## config.mk

```make
export PLATFORM = asap7
export DESIGN_NAME = method_call_driver
export DESIGN_NICKNAME = d
export VERILOG_FILES = /design/src/rtl/method_call_driver.sv
export SDC_FILE = /design/constraint.sdc
export NUM_CORES = 1
export LEC_CHECK = 0
export ABC_CLOCK_PERIOD_IN_PS = 980
export BUFFER_PORTS_ARGS = -buffer_cell BUFx2_ASAP7_75t_R
export CAP_MARGIN = 20
export CORE_ASPECT_RATIO = 0.5
export CORE_MARGIN = 1.2
export CORE_UTILIZATION = 58
export CORNER = BC
export DETAILED_ROUTE_END_ITERATION = 10
export PLACE_DENSITY = 0.81
export SKIP_CTS_REPAIR_TIMING = 1
export SYNTH_ARGS = -nofsm -noshare
export SYNTH_HDL_FRONTEND = slang
export SYNTH_SLANG_ARGS = --single-unit
```

## constraint.sdc

```tcl
# times in ps, capacitances in fF
create_clock -name clk -period 980 [get_ports clk]
set_input_delay 49 -clock clk [delete_from_list [all_inputs] [get_ports clk]]
set_output_delay 49 -clock clk [all_outputs]
set_load 2 [all_outputs]
```

## src/rtl/method_call_driver.sv

```systemverilog
// method_call_driver: invokes one req/busy/return method, checks the returned value
// against EXPECTED, and reports pass/fail/timeout plus the call latency.
module method_call_driver #(
    parameter int RET_WIDTH = 32,
    parameter logic [RET_WIDTH-1:0] EXPECTED = 1,
    parameter int STARTUP_CYCLES = 100,
    parameter int TIMEOUT = 10000
) (
    input  logic                 clk,
    input  logic                 reset,
    input  logic                 start,
    output logic                 method_req,
    input  logic                 method_busy,
    input  logic [RET_WIDTH-1:0] method_return,
    output logic                 running,
    output logic                 done,
    output logic                 pass,
    output logic                 fail,
    output logic                 timed_out,
    output logic [RET_WIDTH-1:0] result,
    output logic [31:0]          latency
);
    typedef enum logic [2:0] {IDLE, STARTUP, REQ, WAIT, DONE} state_t;
    localparam logic [31:0] TO = 32'(TIMEOUT);
    localparam logic [31:0] SU_LAST = 32'(STARTUP_CYCLES - 1);
    state_t state;
    logic [31:0] su_cnt, lat_cnt, lat_nx;
    logic expired, ok;
    assign lat_nx = (lat_cnt == 32'hFFFF_FFFF) ? lat_cnt : lat_cnt + 32'd1;
    assign expired = lat_nx >= TO;
    assign ok = method_return == EXPECTED;
    always_ff @(posedge clk or posedge reset) begin
        if (reset) begin
            state <= IDLE;
            method_req <= 1'b0;
            running <= 1'b0;
            done <= 1'b0;
            pass <= 1'b0;
            fail <= 1'b0;
            timed_out <= 1'b0;
            result <= '0;
            latency <= '0;
            su_cnt <= '0;
            lat_cnt <= '0;
        end else begin
            case (state)
                IDLE, DONE: if (start) begin
                    state <= (STARTUP_CYCLES == 0) ? REQ : STARTUP;
                    method_req <= (STARTUP_CYCLES == 0);
                    running <= 1'b1;
                    done <= 1'b0;
                    pass <= 1'b0;
                    fail <= 1'b0;
                    timed_out <= 1'b0;
                    result <= '0;
                    latency <= '0;
                    su_cnt <= '0;
                    lat_cnt <= '0;
                end
                STARTUP: if (su_cnt == SU_LAST) begin
                    state <= REQ;
                    method_req <= 1'b1;
                end else begin
                    su_cnt <= su_cnt + 32'd1;
                end
                REQ: begin
                    lat_cnt <= lat_nx;
                    if (expired) begin
                        state <= DONE;
                        method_req <= 1'b0;
                        running <= 1'b0;
                        done <= 1'b1;
                        fail <= 1'b1;
                        timed_out <= 1'b1;
                        latency <= lat_nx;
                    end else if (method_busy) begin
                        state <= WAIT;
                        method_req <= 1'b0;
                    end
                end
                WAIT: begin
                    lat_cnt <= lat_nx;
                    // completion takes priority over a timeout on the same edge
                    if (!method_busy || expired) begin
                        state <= DONE;
                        running <= 1'b0;
                        done <= 1'b1;
                        latency <= lat_nx;
                        pass <= !method_busy && ok;
                        fail <= method_busy || !ok;
                        timed_out <= method_busy;
                        result <= method_busy ? '0 : method_return;
                    end
                end
                default: state <= IDLE;
            endcase
        end
    end
endmodule

```

# == Word-level counts from Yosys, hierarchy flattened ==
# Cells that the tools add are included.
# word_totals
ff_bits,137
latch_bits,0
mem_bits_rw,0
rom_bits,0
in_bits,36
elab_cells,81
memories,0
# classes
n_addsub,2
mul,0
n_div,0
n_lt_le_gt_ge,1
n_eq_ne,13
n_shift,0
mux,35
bitwise_logic,0
n_reduce_logical,19
# op_table
op,count
32-bit two-way mux,7
32-bit case mux with 2 select lines,3
32-bit case mux with 3 select lines,1
32-bit by 1-bit adder with 32-bit output (second input constant),2
32-bit by 1-bit == test with 1-bit output (second input constant),1
32-bit == test (second input constant),1
32-bit by 7-bit == test with 1-bit output (second input constant),1
32-bit by 14-bit >= comparator with 1-bit output (second input constant),1
3-bit two-way mux,5
1-bit case mux with 3 select lines,5
1-bit two-way mux,12
3-bit case mux with 4 select lines,1
4-bit AND reduction,3
2-bit inequality test (second input constant),5
3-bit by 2-bit == test with 1-bit output (second input constant),2
3-bit AND reduction,2
2-bit nonzero test,3
3-bit nonzero test,2
2-bit OR reduction,2
3-bit by 1-bit == test with 1-bit output (second input constant),1
3-bit == test (second input constant),1
3-bit logical NOT,1
3-bit inequality test (second input constant),1
1-bit logical NOT,2
4 further kinds,5

# == Longest topological paths before layout ==
# Gate-level depths: netlist (run 1).
# logic_depth
depth_word,6
mapped_depth,13
depth_no_buf,8

# == Worst setup path before layout (run 1) ==
# No wires, ideal clock.
# synth_timing
kind,register to register
start,register lat_cnt[8]
end,register latency[0]
setup_ps,15.4
t_arrival_ps,308.7
t_required_ps,964.6
slack_ps,656.0
stages_incl_launch_ff,12
n_path_buf,3
synth_period_minus_slack_ps,324.0
path_cell_list,DFFASRHQNx1 OR5x1 OR4x1 BUFx6f OR3x1 OA221x2 OA211x2 AND5x2 OA21x2 BUFx12f BUFx12f OAI22x1
# synth_between
elab_chain_cells,6
word_cells_on_any_way,11
# synth_lines
element,line,source
from (decl),27,"logic [31:0] su_cnt, lat_cnt, lat_nx;"
from (signal assigned),67,lat_cnt <= lat_nx;
from (signal assigned),82,lat_cnt <= lat_nx;
32-bit by 1-bit adder with 32-bit output or 32-bit == test (tied branches),29,assign lat_nx = (lat_cnt == 32'hFFFF_FFFF) ? lat_cnt : lat_cnt + 32'd1;
32-bit two-way mux (*),29,
32-bit by 14-bit >= comparator with 1-bit output,30,assign expired = lat_nx >= TO;
1-bit logical OR,84,if (!method_busy || expired) begin
2-bit inequality test (no line),-,
4-bit AND reduction (no line),-,
to (signal assigned),75,latency <= lat_nx;
to (signal assigned),88,latency <= lat_nx;
to (decl),21,output logic [31:0] latency
# Every way passes the cells marked *; elsewhere a longest branch is shown, timed or not. The select of a mux whose other input is x is not followed.
# A chain may end at the register's enable or synchronous reset.

# == Worst setup path after layout (run 1) ==
# layout_timing
start,register lat_cnt[0]
end,register latency[19]
# The elaborated chain is that of the path after synthesis.

==> impl_metrics.ini, run 1 <==
[status]
status = finished clean

[global_routing]
first_global_vias = 6746
globalRouteTotalUtil_pct = 10.1
grt_max_degree = 61
grt_pass1_wl_um = 3500
grt_overflow = 0

[critical_path]
crit_required_ps = 1024
r2r-start = lat_cnt[0]
critical_path_class = reg2reg
startpoint_type = flip-flop
crit_path_max_fanout = 28
ff2ff_setup_slack_ps = 504
crit_path_end_kind = flip-flop
ff2ff_path_depth = 8
cp.arrival_ps = 520
r2r_end = latency[19]

[cts]
cts_tree = built
cts_sinks = 137
clk_latency_ps = 64
cts-buffers-inserted = 17
cts-root-buf = BUFx4
path_clk_slew_ps = 13
clock_path_buffers = 2
htreeDepth = 4

[layout]
post-route-util_pct = 70.6
synthToLayoutAreaGrowth_pct = 18.4
drive_gt1_share_pct = 32.9
num_antenna_cells = 0
fin_nets = 986

[synthesis]
synth-warning-count = 1
avgSynthCellArea_um2 = 0.155
synth_area_um2 = 108
synth_cell_types = 39
synth-seq-area-share_pct = 48.0
ys_ff_latch = 137
synthCells = 697

[worst_hold_path]
holdCritPathClass = in2async

[floorplanning]
die_y_um = 12.1
io_pins = 106
floorplan.die.width_um = 21.7
core_um2 = 182
initial_core_util_pct = 59.6
dieArea_um2 = 262
row_count = 35

[detailed_routing]
dr.pass1.iters = 6
routed_via_density = 7.62
routed-via-count = 7872
drt-total-wl_um = 2240
antenna_left = 0
drc = 0
post_drt_wl_per_cell_um = 2.17
initialDrtViolationCount = 246

[pwr]
ir_drop_v = 0.00187
leakage_nw = 60.8
power_density_nw_per_um2 = 5600

[sta]
timing.final.crit_period_ps = 476
finalHoldViolCount = 0
slew_viol_final = 0
slew_headroom_pct = 29.2
final.period_utilization_pct = 48.5
setup-violations-final = 0
setup-tns-final_ps = 0
whs_ps = 9.34
rsz0062_at_grt = no
finClkSkew_ps = 5.31
tightestPinTransition_ps = 227
fmax_mhz = 2100

[place]
io_buffers = 105
gp_congestion = 0.563
dp_hpwl_um = 1580

[run]
cap_violations = 0
-- per-stage QoR --
stage | power, mW | setup slack (ps) | cells | area, um^2
2_1_floorplan | 0.460 | 656 | 833 | 114
3_3_place_gp | 0.487 | 485 | 966 | 120
3_5_place_dp | 0.492 | 475 | 967 | 120
4_1_cts | 0.709 | 472 | 999 | 126
5_1_grt | 0.738 | 495 | 1033 | 128
6_report | 0.717 | 504 | 1033 | 128
-- cell usage in the layout, fill, tap and decap left out, types with 11 or more instances in the layout --
master       Yosys  final
BUFx10           0     16
OR3x1           37     37
OAI21x1         49     49
DFFASRHQNx1    137    137
AND3x1          27     27
TIEHIx1          1    137
AO21x1          18     18
OA21x2          27     27
OR2x2           21     21
AOI21x1         11     11
OR4x1           32     32
INVx1           89     88
OAI22x1         34     34
AO22x2          30     30
AND2x2          26     26
XOR2x2          13     13
NOR2x1          20     20
OR5x1           11     11
BUFx2           25    138
NAND2x1         14     14
-- registers in the layout, indices dropped and copies added (netlist names) --
signal / count
lat_cnt: 32
result: 32
pass: 1
done: 1
fail: 1
state: 3
su_cnt: 32
method_req: 1
latency: 32
timed_out: 1
running: 1
-- cells in the mapped netlist --
library cell,number,area share [%]
XOR2x2,13,1.9
AND5x2,1,0.27
NOR2x1,20,1.6
OR5x1,11,1.2
OR4x1,32,3.0
OR3x1,37,3.0
NAND2x1,14,1.1
INVx1,89,3.6
OA31x2,3,0.61
BUFx12f,3,0.73
XNOR2x2,10,1.5
AO31x2,1,0.22
OR2x2,21,1.7
AO32x1,5,0.54
OA21x2,27,2.5
OA221x2,1,0.22
OAI21x1,49,5.3
AND2x2,26,2.1
BUFx4f,1,0.11
NAND3x1,1,0.15
DFFASRHQNx1,137,48
AO22x2,30,4.0
AO22x1,5,0.61
NOR3x1,5,0.74
AO21x2,1,0.094
AOI21x1,11,1.2
BUFx6f,7,0.94
BUFx3,8,0.65
AO21x1,18,1.5
AND3x1,27,2.2
OR3x2,1,0.094
AND4x1,10,0.94
AND5x1,4,0.43
OA222x2,1,0.16
TIEHIx1,1,0.040
AO221x1,1,0.13
OA211x2,6,0.65
OAI22x1,34,4.6
BUFx2,25,1.7
-- how the worst max path moves through the flow --
stage,from,endpoint
after global routing,lat_cnt[0],latency[1]
after CTS,lat_cnt[0],running
after floorplan,lat_cnt[8],latency[0]
after detailed placement,lat_cnt[0],running
final,lat_cnt[0],latency[19]
after global placement,lat_cnt[0],running
-- per-layer routing --
| metal | part of all wire [%] | routed length, um | track usage, % |
|---|---|---|---|
| M3 | 48 | 1080 | 19.5 |
| M5 | 3.1 | 69 | 2.40 |
| M4 | 12 | 261 | 3.01 |
| M7 | 0 | 0 | 0 |
| M6 | 0 | 0 | 0 |
| M2 | 37 | 829 | 24.8 |
-- worst max-delay path, stage by stage, from the launching register on --
cell	delay (ps)
DFFASRHQNx1	65
OR4x1	62
OR4x1	60
OR3x1	75
OA21x2	35
OA211x2	28
AND5x2	26
OA21x2	63
OAI22x1	27
-- power by group --
part	switching (mW)	leakage, nW	internal [mW]
Sequential	0.0274	14.0	0.193
Combinational	0.166	42.1	0.113
Clock	0.0921	4.71	0.126
-- kinds of logic after synthesis --
kind of cell	Yosys count	share of synthesized area (%)
xor+xnor	23	3.41
other cells	1	0.0404
compound gates	193	22.3
simple gates	210	18.6
buf+inv	133	7.71
flops	137	48.0
-- cell type report --
class                      instances  area (um^2)
timing repair buffer             142         10.8
sequential                       137         51.9
inverter                          89         3.92
tap                               70         2.04
tie                              137         5.99
clock inverter                    11         1.40
clock buffer                      21         4.18
fill                             867         53.5
multi-input combinational        426         47.9
Note: power is estimated with default switching activity, not from simulation.
==> run 2: changes to the inputs <==
--- a/config.mk
+++ b/config.mk
@@ -5,7 +5,7 @@
 export SDC_FILE = /design/constraint.sdc
 export NUM_CORES = 1
 export LEC_CHECK = 0
-export ABC_CLOCK_PERIOD_IN_PS = 980
+export ABC_CLOCK_PERIOD_IN_PS = 470
 export BUFFER_PORTS_ARGS = -buffer_cell BUFx2_ASAP7_75t_R
 export CAP_MARGIN = 20
 export CORE_ASPECT_RATIO = 0.5
==> constraint.sdc (replaced) <==
# times in ps, capacitances in fF
create_clock -name clk -period 470 [get_ports clk]
set_input_delay 23.5 -clock clk [delete_from_list [all_inputs] [get_ports clk]]
set_output_delay 23.5 -clock clk [all_outputs]
set_load 2 [all_outputs]
==> run 2 against run 1 <==
Effect of this change:
- clock power increased by 110%
- global-route usage about the same
- total power increased by 120%
- largest power group unchanged
- die area unchanged
- critical endpoint is now result[17]
- first-iteration DRC count increased by 46%
- combinational power increased by 130%
==> impl_metrics.ini, run 2 (synthesis results as in run 1) <==
[critical_path]
cp.arrival_ps = 463
ff2ff_setup_slack_ps = 64
critical_path_class = reg2reg
cp_top_family = simple AND/OR/NAND/NOR gates
ff2ff_path_depth = 9
r2r-start = lat_cnt[7]
startpoint_type = flip-flop
crit_buf_inv = 1
crit_path_end_kind = flip-flop
max_stage_delay_ps = 65
r2r_end = result[17]
path_cells = OR5x1 -> OR4x1 -> OR3x1 -> OA21x2 -> OA211x2 -> AND5x2 -> AO21x2 -> AO22x2 -> BUFx2
crit_path_max_fanout = 33
crit_slowest_cell = DFFASRHQNx1
crit_required_ps = 527

[sta]
setup-tns-final_ps = 0
fmax_mhz = 2460
slew_viol_final = 0
finalHoldViolCount = 0
setup-violations-final = 0
tightestPinTransition_ps = 200
finClkSkew_ps = 4.17
slew_headroom_pct = 37.5
timing.final.crit_period_ps = 406
rsz0062_at_grt = no
final.period_utilization_pct = 86.4

[detailed_routing]
initialDrtViolationCount = 360
drt-total-wl_um = 2470
drc = 0
dr.pass1.iters = 5
routed_via_density = 7.56
post_drt_wl_per_cell_um = 2.24
antenna_left = 0
routed-via-count = 8352

[worst_hold_path]
holdCritPathClass = in2async

[floorplanning]
io_pins = 106
core_um2 = 182
row_count = 35
floorplan.die.width_um = 21.7
initial_core_util_pct = 59.6
dieArea_um2 = 262
die_y_um = 12.1

[cts]
cts-buffers-inserted = 17
cts_tree = built
path_clk_slew_ps = 12
cts_sinks = 137
cts-root-buf = BUFx4
htreeDepth = 4
clock_path_buffers = 2
clk_latency_ps = 62

[pwr]
ir_drop_v = 0.00444
power_density_nw_per_um2 = 11700
leakage_nw = 65.1

[global_routing]
globalRouteTotalUtil_pct = 10.1
grt_overflow = 0
first_global_vias = 6808
grt_max_degree = 74
grt_pass1_wl_um = 3510

[layout]
final_common_cell = BUFx2
num_antenna_cells = 0
stdcell_count = 1105
synthToLayoutAreaGrowth_pct = 23.1
post-route-util_pct = 73.3
fin_area_um2 = 133
fin_nets = 1060
layout_common_cells = BUFx2, DFFASRHQNx1, TIEHIx1, INVx1, OAI21x1
fill_cells = 818
drive_gt1_share_pct = 37.6

[place]
gp_congestion = 0.553
dp_hpwl_um = 1580
dp.cells = 974
io_buffers = 105
dpl-instance-area_um2 = 120

[run]
cap_violations = 0

[status]
status = finished clean
run 2: cell types whose count changed in the layout (fill, tap and decap cells not counted):
| cell | change |
|---|---|
| BUFx2 | +67 |
| BUFx3 | +6 |
| INVx3 | -3 |
| BUFx6f | +2 |
| CKINVDCx5p33 | -2 |
| INVx4 | +2 |
run 2: worst max path at each step:
stage | start | to | cells after the start
final | lat_cnt[7] | result[17] | 9
after global routing | lat_cnt[0] | result[20] | 10
after CTS | lat_cnt[0] | running | 10
after detailed placement | lat_cnt[0] | running | 10
after global placement | lat_cnt[0] | running | 10
after floorplan | lat_cnt[8] | latency[0] | 11
run 2: final cells by class:
| cell class | instances | area (um^2) | area share (%) |
|---|---|---|---|
| Clock buffer | 22 | 4.42 | 3.32 |
| Tap cell | 70 | 2.04 | 1.53 |
| Multi-Input combinational cell | 426 | 47.9 | 36.0 |
| Timing Repair Buffer | 216 | 16.3 | 12.2 |
| Sequential cell | 137 | 51.9 | 39.0 |
| Inverter | 89 | 3.92 | 2.94 |
| Clock inverter | 8 | 0.714 | 0.536 |
| Tie cell | 137 | 5.99 | 4.50 |
run 2: layer usage:
layer	vias to the layer above	routed length (um)	GRT usage (%)
M7	-	0	0
M6	0	0	0
M5	0	81	2.65
M4	84	292	2.71
M3	720	1230	19.1
M2	4573	869	25.3
M1	2975	-	-
run 2: per-stage QoR:
| step | hold slack [ps] | setup WS [ps] | total power, mW |
|---|---|---|---|
| 2_1_floorplan | 26.9 | 146 | 0.960 |
| 3_3_place_gp | 37.9 | 75.3 | 1.02 |
| 3_5_place_dp | 38.3 | 74.5 | 1.03 |
| 4_1_cts | -26.6 | 71.8 | 1.49 |
| 5_1_grt | 2.89 | 55.0 | 1.61 |
| 6_report | 2.72 | 64.1 | 1.56 |
run 2: report_power, final:
group | leakage [nW] | switching [mW] | internal, mW | total, mW
sequential | 14.0 | 0.0599 | 0.402 | 0.462
combinational | 46.3 | 0.368 | 0.274 | 0.642
clock | 4.73 | 0.186 | 0.273 | 0.459
run 2: tightest hold or removal path: cells and delay by family:
family	cells	cell delay, ps
buffers and inverters	5	62
==> run 3: changes to the inputs <==
--- a/config.mk
+++ b/config.mk
@@ -12,8 +12,10 @@
 export CORE_MARGIN = 1.2
 export CORE_UTILIZATION = 58
 export CORNER = BC
+export CTS_BUF_LIST = BUFx4_ASAP7_75t_R BUFx8_ASAP7_75t_R
 export DETAILED_ROUTE_END_ITERATION = 10
-export PLACE_DENSITY = 0.81
+export HOLD_SLACK_MARGIN = 6.0
+export PLACE_DENSITY = 0.85
 export SKIP_CTS_REPAIR_TIMING = 1
 export SYNTH_ARGS = -nofsm -noshare
 export SYNTH_HDL_FRONTEND = slang
==> run 3 against run 2 <==
Effect of this change:
- clock power decreased by 15%
- via count up 3.4%
- global-route usage up 0.24 points
- routed wire length increased by 4.1%
- setup slack got worse by 7.9 ps
- count of clock-buffer cells in the layout decreased by 3
- utilization about the same
- non-clock buffer count shrank 1
- hold slack improved by 7.2 ps
- critical path depth is the same
- first-iteration DRC count decreased by 49%
==> impl_metrics.ini, run 3 (synthesis results as in run 1) <==
[pwr]
leakage_nw = 63.7
p_total_mw = 1.50
internal_power_mw = 0.865
p_sw_mw = 0.633
power_density_nw_per_um2 = 11300
pwr-share-clk_pct = 26.1
combPwrFrac_pct = 43.0
ir_drop_v = 0.00456
p_seq_share_pct = 30.9
swShare_pct = 42.3

[critical_path]
crit_path_max_fanout = 28
critical_path_class = reg2reg
crit_required_ps = 512
crit_path_end_kind = flip-flop
path_cells = OR4x1 -> BUFx3 -> OR3x1 -> OR3x1 -> AOI21x1 -> AND4x1 -> AND5x2 -> OA21x2 -> OA21x2
cp.arrival_ps = 456
max_stage_delay_ps = 68
startpoint_type = flip-flop
crit_slowest_cell = OA21x2

[detailed_routing]
routed_via_density = 7.81
drt-m2-wl_um = 822
drt-total-wl_um = 2570
m3_length_um = 1300
drc = 0
antenna_left = 0
m4_length_um = 376
routed-via-count = 8635
post_drt_wl_per_cell_um = 2.33
dr.pass1.iters = 4
initialDrtViolationCount = 182

[global_routing]
grt_pass1_wl_um = 3590
first_global_vias = 6959
grt_max_degree = 63
grt_overflow = 0
globalRouteTotalUtil_pct = 10.4

[cts]
htreeDepth = 4
cts_sinks = 137
cts-root-buf = BUFx4
cts_tree = built
cts-buffers-inserted = 17
clk_latency_ps = 59
clock_path_buffers = 2
path_clk_slew_ps = 13

[sta]
finalHoldViolCount = 0
whs_ps = 9.93
timing.final.crit_period_ps = 414
final.period_utilization_pct = 88.0
fmax_mhz = 2420
setup-tns-final_ps = 0
slew_headroom_pct = 36.6
tightestPinTransition_ps = 203
rsz0062_at_grt = no
setup-violations-final = 0
finClkSkew_ps = 5.58
slew_viol_final = 0

[floorplanning]
die_y_um = 12.1
row_count = 35
dieArea_um2 = 262
floorplan.die.width_um = 21.7
io_pins = 106
core_um2 = 182
initial_core_util_pct = 59.6

[run]
cap_violations = 0

[status]
status = finished clean

[layout]
fin_nets = 1059
drive_gt1_share_pct = 37.6
final_common_cell = BUFx2
num_antenna_cells = 0
layout_common_cells = BUFx2, DFFASRHQNx1, TIEHIx1, INVx1, OAI21x1
synthToLayoutAreaGrowth_pct = 23.0

[place]
io_buffers = 105
dp_hpwl_um = 1660
gp_congestion = 0.574

[worst_hold_path]
holdCritPathClass = in2reg
-- run 3: changes by cell type in the layout (fill, tap and decap cells not counted), sizes merged --
cell	change
INV	+1
BUF	-4
CKINVDC	+4
-- run 3: final timing paths --
check / start / end / slack (ps) / cells after the start
min in group asynchronous: reset / latency[15] / 18 / 5
max in group asynchronous: reset / result[15] / 373 / 6
worst min register to register: latency[26] / latency[26] / 38 / 1
worst max register to register: lat_cnt[0] / running / 56 / 9
worst max-delay path: lat_cnt[0] / running / 56 / 9
worst min-delay path: method_busy / method_req / 10 / 4
-- run 3: power groups by stage --
| stage | clock, mW | combinational (mW) | sequential, mW |
|---|---|---|---|
| after floorplan | 0 | 0.515 | 0.444 |
| after detailed placement | 0 | 0.564 | 0.466 |
| after global placement | 0 | 0.557 | 0.465 |
| after CTS | 0.389 | 0.568 | 0.459 |
| after global routing | 0.403 | 0.665 | 0.466 |
| final | 0.391 | 0.645 | 0.463 |
-- run 3: cell type report --
cell class	instances	area [um^2]
sequential	137	51.9
inverter	89	3.92
tap	70	2.04
clock buffer	19	3.11
fill	740	48.5
tie	137	5.99
clock inverter	13	2.17
multi-input combinational	426	47.9
timing repair buffer	215	16.1
-- run 3: routing by layer --
metal  GRT usage (%)  vias up  part of all wire, %
M7                 0        -                    0
M6                 0        0                    0
M5              2.59        0                  2.8
M4              3.03      105                   15
M3              19.9      892                   51
M2              25.4     4663                   32
M1                 -     2975                    -
-- run 3: through the flow --
step,cells,area [um^2],utilization [%],worst slack [ps]
6_report,1106,133,73.3,56.2
4_1_cts,1006,126,69.3,62.7
2_1_floorplan,833,114,-,146
3_3_place_gp,973,120,66.2,72.7
5_1_grt,1106,133,73.3,49.9
3_5_place_dp,974,121,66.4,69.0
-- run 3: critical path: cells and delay by family (launching register included) --
family                 cells  cell delay [ps]
buffers and inverters      1               23
flip-flops                 1               66
AND/OR/NAND/NOR            5              184
AO/OA/AOI/OAI              3              116
